## src/rtl/fp8_pkg.sv

```systemverilog
// FP8 (1-4-3, bias 7) add front end: shared widths, classes and bundles.
package fp8_pkg;

  localparam int EXP_W    = 4;
  localparam int MAN_W    = 3;
  localparam int SIG_W    = 4;
  localparam int GRS_W    = 3;
  localparam int EXP_BIAS = 7;
  localparam int EXP_MAX  = 15;

  typedef enum logic [1:0] {
    NONE = 2'b00,
    INF  = 2'b01,
    NAN  = 2'b10
  } special_e;

  typedef struct packed {
    logic             sign;
    logic [EXP_W-1:0] eff_exp;
    logic [SIG_W-1:0] sig;
    logic             is_inf;
    logic             is_nan;
  } unpacked_t;

  typedef struct packed {
    logic             sign;
    logic [EXP_W-1:0] exp;
    logic [SIG_W-1:0] big_sig;
    logic [SIG_W-1:0] small_sig;
    logic [EXP_W-1:0] shift;
    logic             sub;
    logic             swapped;
    special_e         special;
    logic             special_sign;
  } s1_t;

  typedef struct packed {
    logic                   sign;
    logic [EXP_W-1:0]       exp;
    logic [SIG_W-1:0]       big_sig;
    logic [SIG_W+GRS_W-1:0] small_sig;
    logic                   sub;
    logic                   swapped;
    special_e               special;
    logic                   special_sign;
  } s2_t;

endpackage

```

## src/rtl/fp8_unpack.sv

```systemverilog
// Combinational FP8 field split: hidden bit, effective exponent,
// infinity/NaN flags.
module fp8_unpack
  import fp8_pkg::*;
(
  input  logic [7:0] op,
  output unpacked_t  u
);

  logic [EXP_W-1:0] e;
  logic [MAN_W-1:0] m;
  logic             e_max;

  assign e     = op[6:3];
  assign m     = op[2:0];
  assign e_max = (e == EXP_W'(EXP_MAX));

  always_comb begin
    u         = '0;
    u.sign    = op[7];
    // subnormals share the exponent of the smallest normal
    u.eff_exp = (e == '0) ? EXP_W'(1) : e;
    u.sig     = {e != '0, m};
    u.is_inf  = e_max && (m == '0);
    u.is_nan  = e_max && (m != '0);
  end

endmodule

```

## src/rtl/fp8_add_align.sv

```systemverilog
// FP8 add alignment: 2-stage valid/ready pipeline producing the larger
// significand and the shifted smaller one with guard/round/sticky.
module fp8_add_align
  import fp8_pkg::*;
(
  input  logic                   clk,
  input  logic                   rst,
  input  logic                   in_valid,
  output logic                   in_ready,
  input  logic [7:0]             in_a,
  input  logic [7:0]             in_b,
  output logic                   out_valid,
  input  logic                   out_ready,
  output logic                   out_sign,
  output logic [EXP_W-1:0]       out_exp,
  output logic [SIG_W-1:0]       out_big_sig,
  output logic [SIG_W+GRS_W-1:0] out_small_sig,
  output logic                   out_sub,
  output logic                   out_swapped,
  output logic [1:0]             out_special,
  output logic                   out_special_sign
);

  localparam int EXT_W = SIG_W + 14;

  unpacked_t ua, ub, big, sml;
  s1_t       s1_d, s1_q;
  s2_t       s2_d, s2_q;
  logic      s1_valid, s2_valid;
  logic      s1_load, s2_load;
  logic      a_big, nan_c, inf_c;
  logic [EXT_W-1:0] ext;

  fp8_unpack u_unpack_a (.op(in_a), .u(ua));
  fp8_unpack u_unpack_b (.op(in_b), .u(ub));

  assign s2_load  = !s2_valid || out_ready;
  assign s1_load  = !s1_valid || s2_load;
  assign in_ready = s1_load;

  // magnitude order of the raw encoding equals numeric order
  assign a_big = (in_a[6:0] >= in_b[6:0]);
  assign big   = a_big ? ua : ub;
  assign sml   = a_big ? ub : ua;

  assign nan_c = ua.is_nan || ub.is_nan ||
                 (ua.is_inf && ub.is_inf && (ua.sign ^ ub.sign));
  assign inf_c = !nan_c && (ua.is_inf || ub.is_inf);

  always_comb begin
    s1_d           = '0;
    s1_d.sign      = big.sign;
    s1_d.exp       = big.eff_exp;
    s1_d.big_sig   = big.sig;
    s1_d.small_sig = sml.sig;
    s1_d.shift     = big.eff_exp - sml.eff_exp;
    s1_d.sub       = ua.sign ^ ub.sign;
    s1_d.swapped   = !a_big;
    unique case (1'b1)
      nan_c: begin
        s1_d.special      = NAN;
        s1_d.special_sign = 1'b0;
      end
      inf_c: begin
        s1_d.special      = INF;
        s1_d.special_sign = ua.is_inf ? ua.sign : ub.sign;
      end
      default: begin
        s1_d.special      = NONE;
        s1_d.special_sign = 1'b0;
      end
    endcase
  end

  // bits below position 12 of the extension all fold into sticky
  assign ext = {s1_q.small_sig, 14'b0} >> s1_q.shift;

  always_comb begin
    s2_d              = '0;
    s2_d.sign         = s1_q.sign;
    s2_d.exp          = s1_q.exp;
    s2_d.big_sig      = s1_q.big_sig;
    s2_d.small_sig    = {ext[EXT_W-1 -: SIG_W], ext[13], ext[12],
                         |ext[11:0]};
    s2_d.sub          = s1_q.sub;
    s2_d.swapped      = s1_q.swapped;
    s2_d.special      = s1_q.special;
    s2_d.special_sign = s1_q.special_sign;
  end

  always_ff @(posedge clk or posedge rst) begin
    if (rst) begin
      s1_valid <= 1'b0;
      s1_q     <= '0;
    end else if (s1_load) begin
      s1_valid <= in_valid;
      if (in_valid) s1_q <= s1_d;
    end
  end

  always_ff @(posedge clk or posedge rst) begin
    if (rst) begin
      s2_valid <= 1'b0;
      s2_q     <= '0;
    end else if (s2_load) begin
      s2_valid <= s1_valid;
      if (s1_valid) s2_q <= s2_d;
    end
  end

  assign out_valid        = s2_valid;
  assign out_sign         = s2_q.sign;
  assign out_exp          = s2_q.exp;
  assign out_big_sig      = s2_q.big_sig;
  assign out_small_sig    = s2_q.small_sig;
  assign out_sub          = s2_q.sub;
  assign out_swapped      = s2_q.swapped;
  assign out_special      = s2_q.special;
  assign out_special_sign = s2_q.special_sign;

endmodule

```

## config.mk

```make
export PLATFORM = ihp-sg13g2
export DESIGN_NAME = fp8_add_align
export DESIGN_NICKNAME = d
export VERILOG_FILES = /design/src/rtl/fp8_pkg.sv /design/src/rtl/fp8_unpack.sv /design/src/rtl/fp8_add_align.sv
export SDC_FILE = /design/constraint.sdc
export NUM_CORES = 1
export LEC_CHECK = 0
export ABC_AREA = 1
export BUFFER_PORTS_ARGS = -buffer_cell sg13g2_buf_2
export CORE_MARGIN = 24
export CORE_UTILIZATION = 50
export CTS_BUF_LIST = sg13g2_buf_4
export DETAILED_ROUTE_END_ITERATION = 10
export PLACE_DENSITY_LB_ADDON = 0.05
export SYNTH_ARGS = -nofsm -noshare
export SYNTH_HDL_FRONTEND = slang
export SYNTH_SLANG_ARGS = --single-unit
export TNS_END_PERCENT = 50
```

## constraint.sdc

```tcl
create_clock -name clk -period 1.7 [get_ports clk]
set_input_delay 0.34 -clock clk [delete_from_list [all_inputs] [get_ports clk]]
set_output_delay 0.34 -clock clk [all_outputs]
set_load 0.1 [all_outputs]
```

## ihp-sg13g2_excerpts/config.mk

```make
# Some lines of ihp-sg13g2/config.mk
# The design's config.mk overrides what is set with ?=.
export DONT_USE_CELLS += \
sg13g2_lgcp_1 \
sg13g2_sighold \
sg13g2_slgcp_1 \
sg13g2_dfrbp_2
export IO_PLACER_V ?= Metal2
export IO_PLACER_H ?= Metal3
export CORE_MARGIN ?= 17.5
export PLACE_DENSITY ?= 0.65
export MIN_ROUTING_LAYER    ?= Metal2
export MAX_ROUTING_LAYER    ?= Metal5
```

## ihp-sg13g2_excerpts/tech.lef

```lef
# Some lines of ihp-sg13g2/lef/sg13g2_tech.lef
LAYER Metal1
  TYPE ROUTING ;
  DIRECTION HORIZONTAL ;
  PITCH 0.42 ;
  WIDTH 0.16 ;
END Metal1
LAYER Metal2
  TYPE ROUTING ;
  DIRECTION VERTICAL ;
  PITCH 0.48 ;
  WIDTH 0.20 ;
END Metal2
LAYER Metal3
  TYPE ROUTING ;
  DIRECTION HORIZONTAL ;
  PITCH 0.42 ;
  WIDTH 0.20 ;
END Metal3
LAYER Metal4
  TYPE ROUTING ;
  DIRECTION VERTICAL ;
  PITCH 0.48 ;
  WIDTH 0.20 ;
END Metal4
LAYER Metal5
  TYPE ROUTING ;
  DIRECTION HORIZONTAL ;
  PITCH 0.42 ;
  WIDTH 0.20 ;
END Metal5
# Some lines of ihp-sg13g2/lef/sg13g2_stdcell.lef
SITE CoreSite
  CLASS CORE ;
  SIZE 0.48 BY 3.78 ;
END CoreSite
```

## ihp-sg13g2_excerpts/setRC.tcl

```tcl
# Some lines of ihp-sg13g2/setRC.tcl
# kohm/um and pF/um, for estimates until the routed wires are extracted.
set_layer_rc -layer Metal2 -resistance 2.53519E-03 -capacitance 1.69121E-04
set_layer_rc -layer Metal3 -resistance 1.54329E-03 -capacitance 1.82832E-04
set_layer_rc -layer Metal4 -resistance 6.31424E-04 -capacitance 1.66454E-04
set_layer_rc -layer Metal5 -resistance 6.84051E-04 -capacitance 8.57431E-05
set_wire_rc -signal -resistance 2.07259E-03 -capacitance 1.73072E-04
set_wire_rc -clock -resistance 2.48603E-03 -capacitance 1.44812E-04
```

## ihp-sg13g2_excerpts/cells.lib

```liberty
/* An excerpt, not the whole library; the values are those that the flow read. It holds, for a
   selection of cell families, the type with the most instances after synthesis. Some cells of the
   worst setup path after layout are included. Some of that path's arcs have their delay table, with
   only the index points near the path's slews and loads. Other cells, attributes and tables are
   omitted. */
/* ihp-sg13g2/lib/sg13g2_stdcell_typ_1p20V_25C.lib */
library (sg13g2_stdcell_typ_1p20V_25C) {
  delay_model : table_lookup;
  capacitive_load_unit (1,pf);
  leakage_power_unit : "1pW";
  time_unit : "1ns";
  voltage_unit : "1V";
  input_threshold_pct_fall : 50;
  input_threshold_pct_rise : 50;
  nom_temperature : 25;
  nom_voltage : 1.2;
  output_threshold_pct_fall : 50;
  output_threshold_pct_rise : 50;
  slew_lower_threshold_pct_fall : 20;
  slew_lower_threshold_pct_rise : 20;
  slew_upper_threshold_pct_fall : 80;
  slew_upper_threshold_pct_rise : 80;
  operating_conditions (sg13g2_stdcell_typ_1p20V_25C) {
    process : 1;
    temperature : 25;
    voltage : 1.2;
  }
  lu_table_template (TIMING_DELAY_7x7ds1) {
    variable_1 : input_net_transition;
    variable_2 : total_output_net_capacitance;
  }
  cell (sg13g2_buf_2) {
    area : 9.072;
    pin (X) {
      direction : "output";
      function : "A";
      timing () {
        related_pin : "A";
        timing_sense : positive_unate;
        timing_type : combinational;
        cell_fall (TIMING_DELAY_7x7ds1) {
          index_1 ("0.0186, 0.0966");
          index_2 ("0.001, 0.0468");
          values ( \
            "0.0610477, 0.122568", \
            "0.0973287, 0.160149" \
          );
        }
      }
    }
    pin (A) {
      direction : "input";
      capacitance : 0.00261926;
    }
  }
  cell (sg13g2_dfrbpq_1) {
    area : 48.9888;
    cell_leakage_power : 510.516;
    pin (Q) {
      direction : "output";
      function : "IQ";
    }
    pin (CLK) {
      direction : "input";
      capacitance : 0.00276968;
    }
    pin (D) {
      direction : "input";
      capacitance : 0.00141962;
    }
    pin (RESET_B) {
      direction : "input";
      capacitance : 0.00508666;
    }
    ff (IQ,IQN) {
      clear : "RESET_B'";
      clocked_on : "CLK";
      next_state : "D";
    }
  }
  cell (sg13g2_inv_1) {
    area : 5.4432;
    cell_leakage_power : 63.0032;
    pin (Y) {
      direction : "output";
      function : "!(A)";
    }
    pin (A) {
      direction : "input";
      capacitance : 0.00286745;
    }
  }
  cell (sg13g2_inv_2) {
    area : 7.2576;
    pin (Y) {
      direction : "output";
      function : "!(A)";
      timing () {
        related_pin : "A";
        timing_sense : negative_unate;
        timing_type : combinational;
        cell_rise (TIMING_DELAY_7x7ds1) {
          index_1 ("0.0186, 0.0966, 0.174");
          index_2 ("0.001, 0.0468");
          values ( \
            "0.0178818, 0.0843021", \
            "0.0336635, 0.126716", \
            "0.0413265, 0.160105" \
          );
        }
      }
    }
    pin (A) {
      direction : "input";
      capacitance : 0.00567488;
    }
  }
  cell (sg13g2_nand2_1) {
    area : 7.2576;
    cell_leakage_power : 81.2456;
    pin (Y) {
      direction : "output";
      function : "!(A*B)";
      timing () {
        related_pin : "A";
        timing_sense : negative_unate;
        timing_type : combinational;
        cell_rise (TIMING_DELAY_7x7ds1) {
          index_1 ("0.0186, 0.0966");
          index_2 ("0.001, 0.0234");
          values ( \
            "0.022718, 0.0868603", \
            "0.0437056, 0.129513" \
          );
        }
      }
    }
    pin (A) {
      direction : "input";
      capacitance : 0.00288593;
    }
    pin (B) {
      direction : "input";
      capacitance : 0.00297812;
    }
  }
  cell (sg13g2_nor2_2) {
    area : 10.8864;
    pin (Y) {
      direction : "output";
      function : "!(A+B)";
      timing () {
        related_pin : "A";
        timing_sense : negative_unate;
        timing_type : combinational;
        cell_rise (TIMING_DELAY_7x7ds1) {
          index_1 ("0.0186, 0.0966");
          index_2 ("0.001, 0.0234, 0.039");
          values ( \
            "0.0393946, 0.106203, 0.15156", \
            "0.0627281, 0.136898, 0.183051" \
          );
        }
      }
    }
    pin (A) {
      direction : "input";
      capacitance : 0.00580332;
    }
    pin (B) {
      direction : "input";
      capacitance : 0.00560432;
    }
  }
  cell (sg13g2_o21ai_1) {
    area : 9.072;
    cell_leakage_power : 126.64;
    pin (Y) {
      direction : "output";
      function : "!((A1+A2)*B1)";
    }
    pin (A1) {
      direction : "input";
      capacitance : 0.00337155;
    }
    pin (A2) {
      direction : "input";
      capacitance : 0.0033406;
    }
    pin (B1) {
      direction : "input";
      capacitance : 0.00320963;
    }
  }
}
```

# Yosys cells after proc, flatten, opt, wreduce, memory -nomap -nowiden
# Index checks and enable logic that the tools add are counted.
[totals]
reg_bits = 45
latchBits = 0
ram_bits = 0
romBits = 0
inputBits = 20
output_inout_bits = 23
wordCells = 58
mem_count = 0
[op_classes]
addsub = 1
multipliers = 0
div = 0
magnitude_cmp = 1
eq_ne = 2
shift = 1
mux = 6
n_bitwise = 1
reduce_logical = 27
[ops]
columns = ["operator", "count"]
rows = [
  ["$shr 18x4->18", 1],
  ["$reduce_or 12->1", 1],
  ["$mux 11", 1],
  ["$mux 10", 1],
  ["$eq 4x4->1 const B", 2],
  ["$logic_not 4->1", 2],
  ["$mux 4", 2],
  ["$reduce_bool 4->1", 2],
  ["$ge 7x7->1", 1],
  ["$logic_and 1x1->1", 7],
  ["$logic_not 3->1", 2],
  ["$pmux 3 s2", 1],
  ["$reduce_bool 3->1", 2],
  ["$logic_or 1x1->1", 5],
  ["$logic_not 1->1", 4],
  ["$reduce_and 2->1", 2],
  ["$sub 4x4->4", 1],
  ["$mux 1", 1],
  ["$xor 1x1->1", 1],
]

# Longest topological paths before layout
[depth]
ltp_word = 8
ltp_mapped = 17
depth_no_buf = 17

# Modules after synthesis
# Synthesis repeated with hierarchy kept, for this count alone.
[hier_totals]
cells_unflattened = 320
hier_area_um2 = 4461.0
[modules_own_cells]
columns = ["module", "n_inst", "cells_each", "area_per_inst_um2", "seq_area_each_um2"]
rows = [
  ["fp8_add_align", 1, 278, 4101.8, 2204.5],
  ["fp8_unpack", 2, 21, 179.6, 0.0],
]

# Least setup slack after synthesis
# Ideal clock, no wire load.
[synth_path]
path_kind = "reg-to-output"
startpoint = "reg s2_valid, in the netlist out_valid"
endpoint = "out in_ready"
arrival_time_ns = 1.006
t_required_ns = 1.360
path_slack_ns = 0.354
path_stages_with_launch = 4
path_buffers = 0
path_cell_list = "dfrbpq_1 -> nand2b_1 -> nor2_1 -> inv_1"
[synth_between]
elab_chain_len = 3
[synth_rtl]
columns = ["item", "line_no", "source"]
rows = [
  ["start, declared", "fp8_add_align.sv:29", "logic s1_valid, s2_valid;"],
  ["start signal, assigned", "fp8_add_align.sv:106", "s2_valid <= s1_valid;"],
  ["$logic_not 1->1", "fp8_add_align.sv:37", "assign s2_load = !s2_valid || out_ready;"],
  ["$logic_or 1x1->1", "fp8_add_align.sv:37", ""],
  ["$logic_or 1x1->1", "fp8_add_align.sv:38", "assign s1_load = !s1_valid || s2_load;"],
  ["end, declared", "fp8_add_align.sv:9", "output logic in_ready,"],
]
# Every way passes these cells.

# Worst setup path in the final report
[layout_path]
startpoint = "in in_a[2]"
endpoint = "reg s1_q[8] (netlist bit)"
[layout_between]
elab_chain_len = 3
elab_cells_between_ends = 4
classes_between = "1 x add/sub; 1 x order compare; 2 x mux"
[layout_rtl]
columns = ["item", "line_no", "source"]
rows = [
  ["start, declared", "fp8_add_align.sv:10", "input logic [7:0] in_a,"],
  ["$ge 7x7->1 (*)", "fp8_add_align.sv:42", "assign a_big = (in_a[6:0] >= in_b[6:0]);"],
  ["$mux 11 or $mux 10 (tied branches)", "fp8_add_align.sv:43, fp8_add_align.sv:44", ""],
  ["$sub 4x4->4 (*)", "fp8_add_align.sv:56", "s1_d.shift = big.eff_exp - sml.eff_exp;"],
  ["end signal, assigned", "fp8_add_align.sv:94", "s1_q <= '0;"],
  ["end signal, assigned", "fp8_add_align.sv:97", "if (in_valid) s1_q <= s1_d;"],
  ["end, declared", "fp8_add_align.sv:27", "s1_t s1_d, s1_q;"],
]
# Mark *: on every way between the ends. The rest lies on a longest branch, timed or not.
# A chain may end at the register's enable or synchronous reset.

# Cells and area after synthesis, for the excerpt's cell types
[synth_cell_usage]
columns = ["cell", "count", "total_area_um2"]
rows = [
  ["nand2_1", 54, 391.9],
  ["inv_1", 46, 250.4],
  ["dfrbpq_1", 45, 2204.5],
  ["o21ai_1", 30, 272.2],
  ["inv_2", 5, 36.3],
  ["nor2_2", 4, 43.5],
  ["buf_2", 1, 9.1],
  ["types not in the excerpt (16)", 102, 990.1],
  ["total", 287, 4198.0],
]

# Worst setup path after layout, arc by arc
# Loads are pin plus wire capacitance. Wire resistance can move a delay away from a plain table lookup.
[layout_launch]
path_kind = "input-to-reg"
input_arrival_ns = 0.3400
[layout_arcs]
columns = ["cell", "arc", "edges", "input_wire_delay_ns", "input_slew_ns", "load_cap_pF", "cell_delay_ns"]
rows = [
  ["buf_2", "A -> X", "fall -> fall", 0.0000, 0.0001, 0.0216, 0.0798],
  ["inv_2", "A -> Y", "fall -> rise", 0.0002, 0.0443, 0.0105, 0.0386],
  ["nor2_2", "B -> Y", "rise -> fall", 0.0000, 0.0320, 0.0068, 0.0310],
  ["nor2_2", "A -> Y", "fall -> rise", 0.0001, 0.0305, 0.0066, 0.0599],
  ["nand2_2", "A -> Y", "rise -> fall", 0.0001, 0.0455, 0.0043, 0.0428],
  ["nand2_1", "A -> Y", "fall -> rise", 0.0000, 0.0302, 0.0033, 0.0327],
  ["nand2_1", "A -> Y", "rise -> fall", 0.0000, 0.0329, 0.0035, 0.0454],
  ["nand2_1", "A -> Y", "fall -> rise", 0.0000, 0.0358, 0.0043, 0.0375],
  ["nand2_1", "A -> Y", "rise -> fall", 0.0000, 0.0319, 0.0063, 0.0570],
  ["nand2_2", "A -> Y", "fall -> rise", 0.0000, 0.0482, 0.0101, 0.0424],
  ["nand2_2", "A -> Y", "rise -> fall", 0.0001, 0.0379, 0.0307, 0.1014],
  ["inv_2", "A -> Y", "fall -> rise", 0.0002, 0.1043, 0.0217, 0.0775],
  ["nand2_2", "A -> Y", "rise -> fall", 0.0001, 0.0645, 0.0082, 0.0577],
  ["nand3_1", "A -> Y", "fall -> rise", 0.0001, 0.0432, 0.0078, 0.0544],
  ["nand3_1", "C -> Y", "rise -> fall", 0.0000, 0.0574, 0.0075, 0.1098],
  ["nand2_1", "A -> Y", "fall -> rise", 0.0000, 0.0895, 0.0039, 0.0525],
  ["nand2_1", "A -> Y", "rise -> fall", 0.0000, 0.0396, 0.0046, 0.0522],
  ["nand2_1", "A -> Y", "fall -> rise", 0.0000, 0.0424, 0.0029, 0.0352],
]
[layout_capture]
arrival_time_ns = 1.3490
t_required_ns = 1.8166
path_slack_ns = 0.4676

==> run metrics <==
status complete, no violations; Yosys top cell by area dfrbpq_1; root buf cell buf_4; max-cap check violation count 0; count of cell types in the netlist 23; share of layout cells above drive strength 1 0.207; I/O Buffers 42; layout overhead on the synthesized area 14.6%; final setup fails 0; post-synthesis xor/xnor area fraction 0.0104; drt wl/cell 21.4 um; multiplexer area fraction after synthesis 0.0173; CP required 1.82 ns; setup tns final 0 ns; DP Wirelength 6100 um; Initial Utilization 0.530; Worst slew margin 0.898; chip width 140 um; Residual DRC 0; Syn. warnings 1; tapcell count 0; antenna viol nets, final 0; hold_buf cts 0; post-CTS resize count 0; sequential element share of the synthesized area 0.525; final hold vios 0; Tmin final 1.23 ns; Max Freq 811 MHz; Leak 214 nW; # IOs 43; Total Nets Final 371; total routed wirelength 7530 um; max-fanout violation count 0; DRT iter0 DRCs 70; hold_ws 0.289 ns; Metal2 WL 3830 um; fin crit share 0.725; CTS tree done; Final Max Slew Viols 0; clock latency on the worst-skew pair 0.23 ns; largest family of logic cells by synthesized area simple AND/OR/NAND/NOR gates; post-synthesis instance area 0.00420 mm^2; WS Path Type in -> reg; Total GRT Usage 0.0561; Setup Fix Bufs, Post-CTS 0; startpoint types primary input; pin slew with the least headroom to its limit 0.257 ns; clk sinks 45; CTS clock-pin slew for the worst setup and hold paths 0.04 ns; synth top area cells dfrbpq_1 (53%), nand2_1 (9.3%), o21ai_1 (6.5%), inv_1 (6.0%), a21oi_1 (4.5%); placed cell area 0.00467 mm^2; die area 0.0195 mm^2; vias in the first global route 2012; Yosys top cell area share 0.525; RSZ-0062 raised after global routing no; Hold WC Path Type reg -> reg; crit path DAT 1.35 ns; post-synthesis simple-gate area fraction 0.204; Routed Metal3 length 3570 um; Syn Area/Cell 14.6 um^2; area of the core 0.00793 mm^2; total number of vias 1965; Layout Skew 0.00342 ns; RePlAce Congestion 0.513; global-route wire length before repair 12200 um; H-tree depth 3; CTS Buf Count 9; # fillers 452; worst-path fanout max 7; Worst VDD drop 6.69 mV; Rows 23; post-synthesis register bit count 45; CP Capture Type flip-flop; Syn Inst Count 287; Congestion Overflow GR 0; Metal4 WL 130 um; Pre-Repair DR Iteration Count 4; synthesized net count 307; CTS Buffer Depth 2; initial antenna violation count 0; pin count of the biggest net entering global routing 9; ant diodes 0; pwr/cell area 620 mW/mm^2; die height 140 um; Compound-Gate Fraction of Synth Area 0.158; vias per inst 5.58; final instance area 0.00481 mm^2
report_power, final:
part           internal, mW  total, mW  switching, mW
logic                 0.196      0.840          0.644
registers              1.66       1.72         0.0609
clock network         0.200      0.427          0.227
synth_stat cells:
cell type,count
nor2_2,4
buf_1,8
xor2_1,2
nand2_2,8
buf_2,1
nor2_1,19
nand3_1,7
a221oi_1,1
xnor2_1,1
nor4_1,4
dfrbpq_1,45
nand2_1,54
nand2b_1,2
inv_1,46
nor3_1,3
mux2_1,4
a22oi_1,15
nor2b_1,2
and2_1,3
inv_2,5
a21o_1,2
a21oi_1,21
o21ai_1,30
cells by family after synthesis:
family,Yosys count
flops,45
xor+xnor,3
mux,4
compound gates,69
simple gates,106
buf+inv,60
final timing paths:
check | slack [ns] | cells past startpoint | endpoint | start
max | 0.47 | 18 | s1_q[8] | in_a[2]
min | 0.29 | 2 | out_exp[3] | out_exp[3]
max reg2reg | 0.55 | 8 | s1_q[14] | out_valid
min reg2reg | 0.29 | 2 | out_exp[3] | out_exp[3]
max in group asynchronous | 0.91 | 4 | s1_q[1] | rst
min in group asynchronous | 0.42 | 2 | out_special_sign | rst
placed cells by master, fill, tap and decap left out:
cell type,count
a21o_1,2
a21oi_1,21
a221oi_1,1
a22oi_1,15
and2_1,3
buf_1,15
buf_2,47
buf_4,9
dfrbpq_1,45
inv_1,49
inv_2,5
mux2_1,4
nand2_1,54
nand2_2,8
nand2b_1,2
nand3_1,7
nor2_1,19
nor2_2,4
nor2b_1,2
nor3_1,3
nor4_1,4
o21ai_1,30
xnor2_1,1
xor2_1,2
metrics by stage:
step	worst slack (ns)	utilization	power, mW	cells
finish	0.468	0.607	2.99	352
global route	0.361	0.607	3.13	352
CTS	0.462	0.607	3.01	352
detailed placement	0.238	0.589	2.58	340
global placement	0.260	0.589	2.58	340
floorplan	0.354	-	2.38	287
layer usage:
metal	global-route usage	part of all wire	vias to the layer above
Metal4	0	0.017	0
Metal2	0.133	0.51	851
Metal3	0.0951	0.47	25
Metal5	0	0	-
Metal1	-	-	1089
layout make-up:
class	count	area (um^2)	share of cell area
flip-flops and latches	45	2200	0.458
multi-input cells	182	1640	0.341
clock inverters	3	16.3	0.00339
clock buffers	9	131	0.0271
inverters	51	287	0.0596
repair buffers	62	535	0.111
flip-flops by register name, indices dropped and copies added (netlist names), 2 cells and up:
signal / count
out_small_sig: 7
s1_q: 22
out_special: 2
out_exp: 4
out_big_sig: 4
worst max-delay path: stages:
cell and delay, ns:
buf_2 0.08, inv_2 0.04, nor2_2 0.03, nor2_2 0.06, nand2_2 0.04, nand2_1 0.03, nand2_1 0.05, nand2_1 0.04
nand2_1 0.06, nand2_2 0.04, nand2_2 0.10, inv_2 0.08, nand2_2 0.06, nand3_1 0.05, nand3_1 0.11, nand2_1 0.05
nand2_1 0.05, nand2_1 0.04
(Power assumes the default switching activity.)
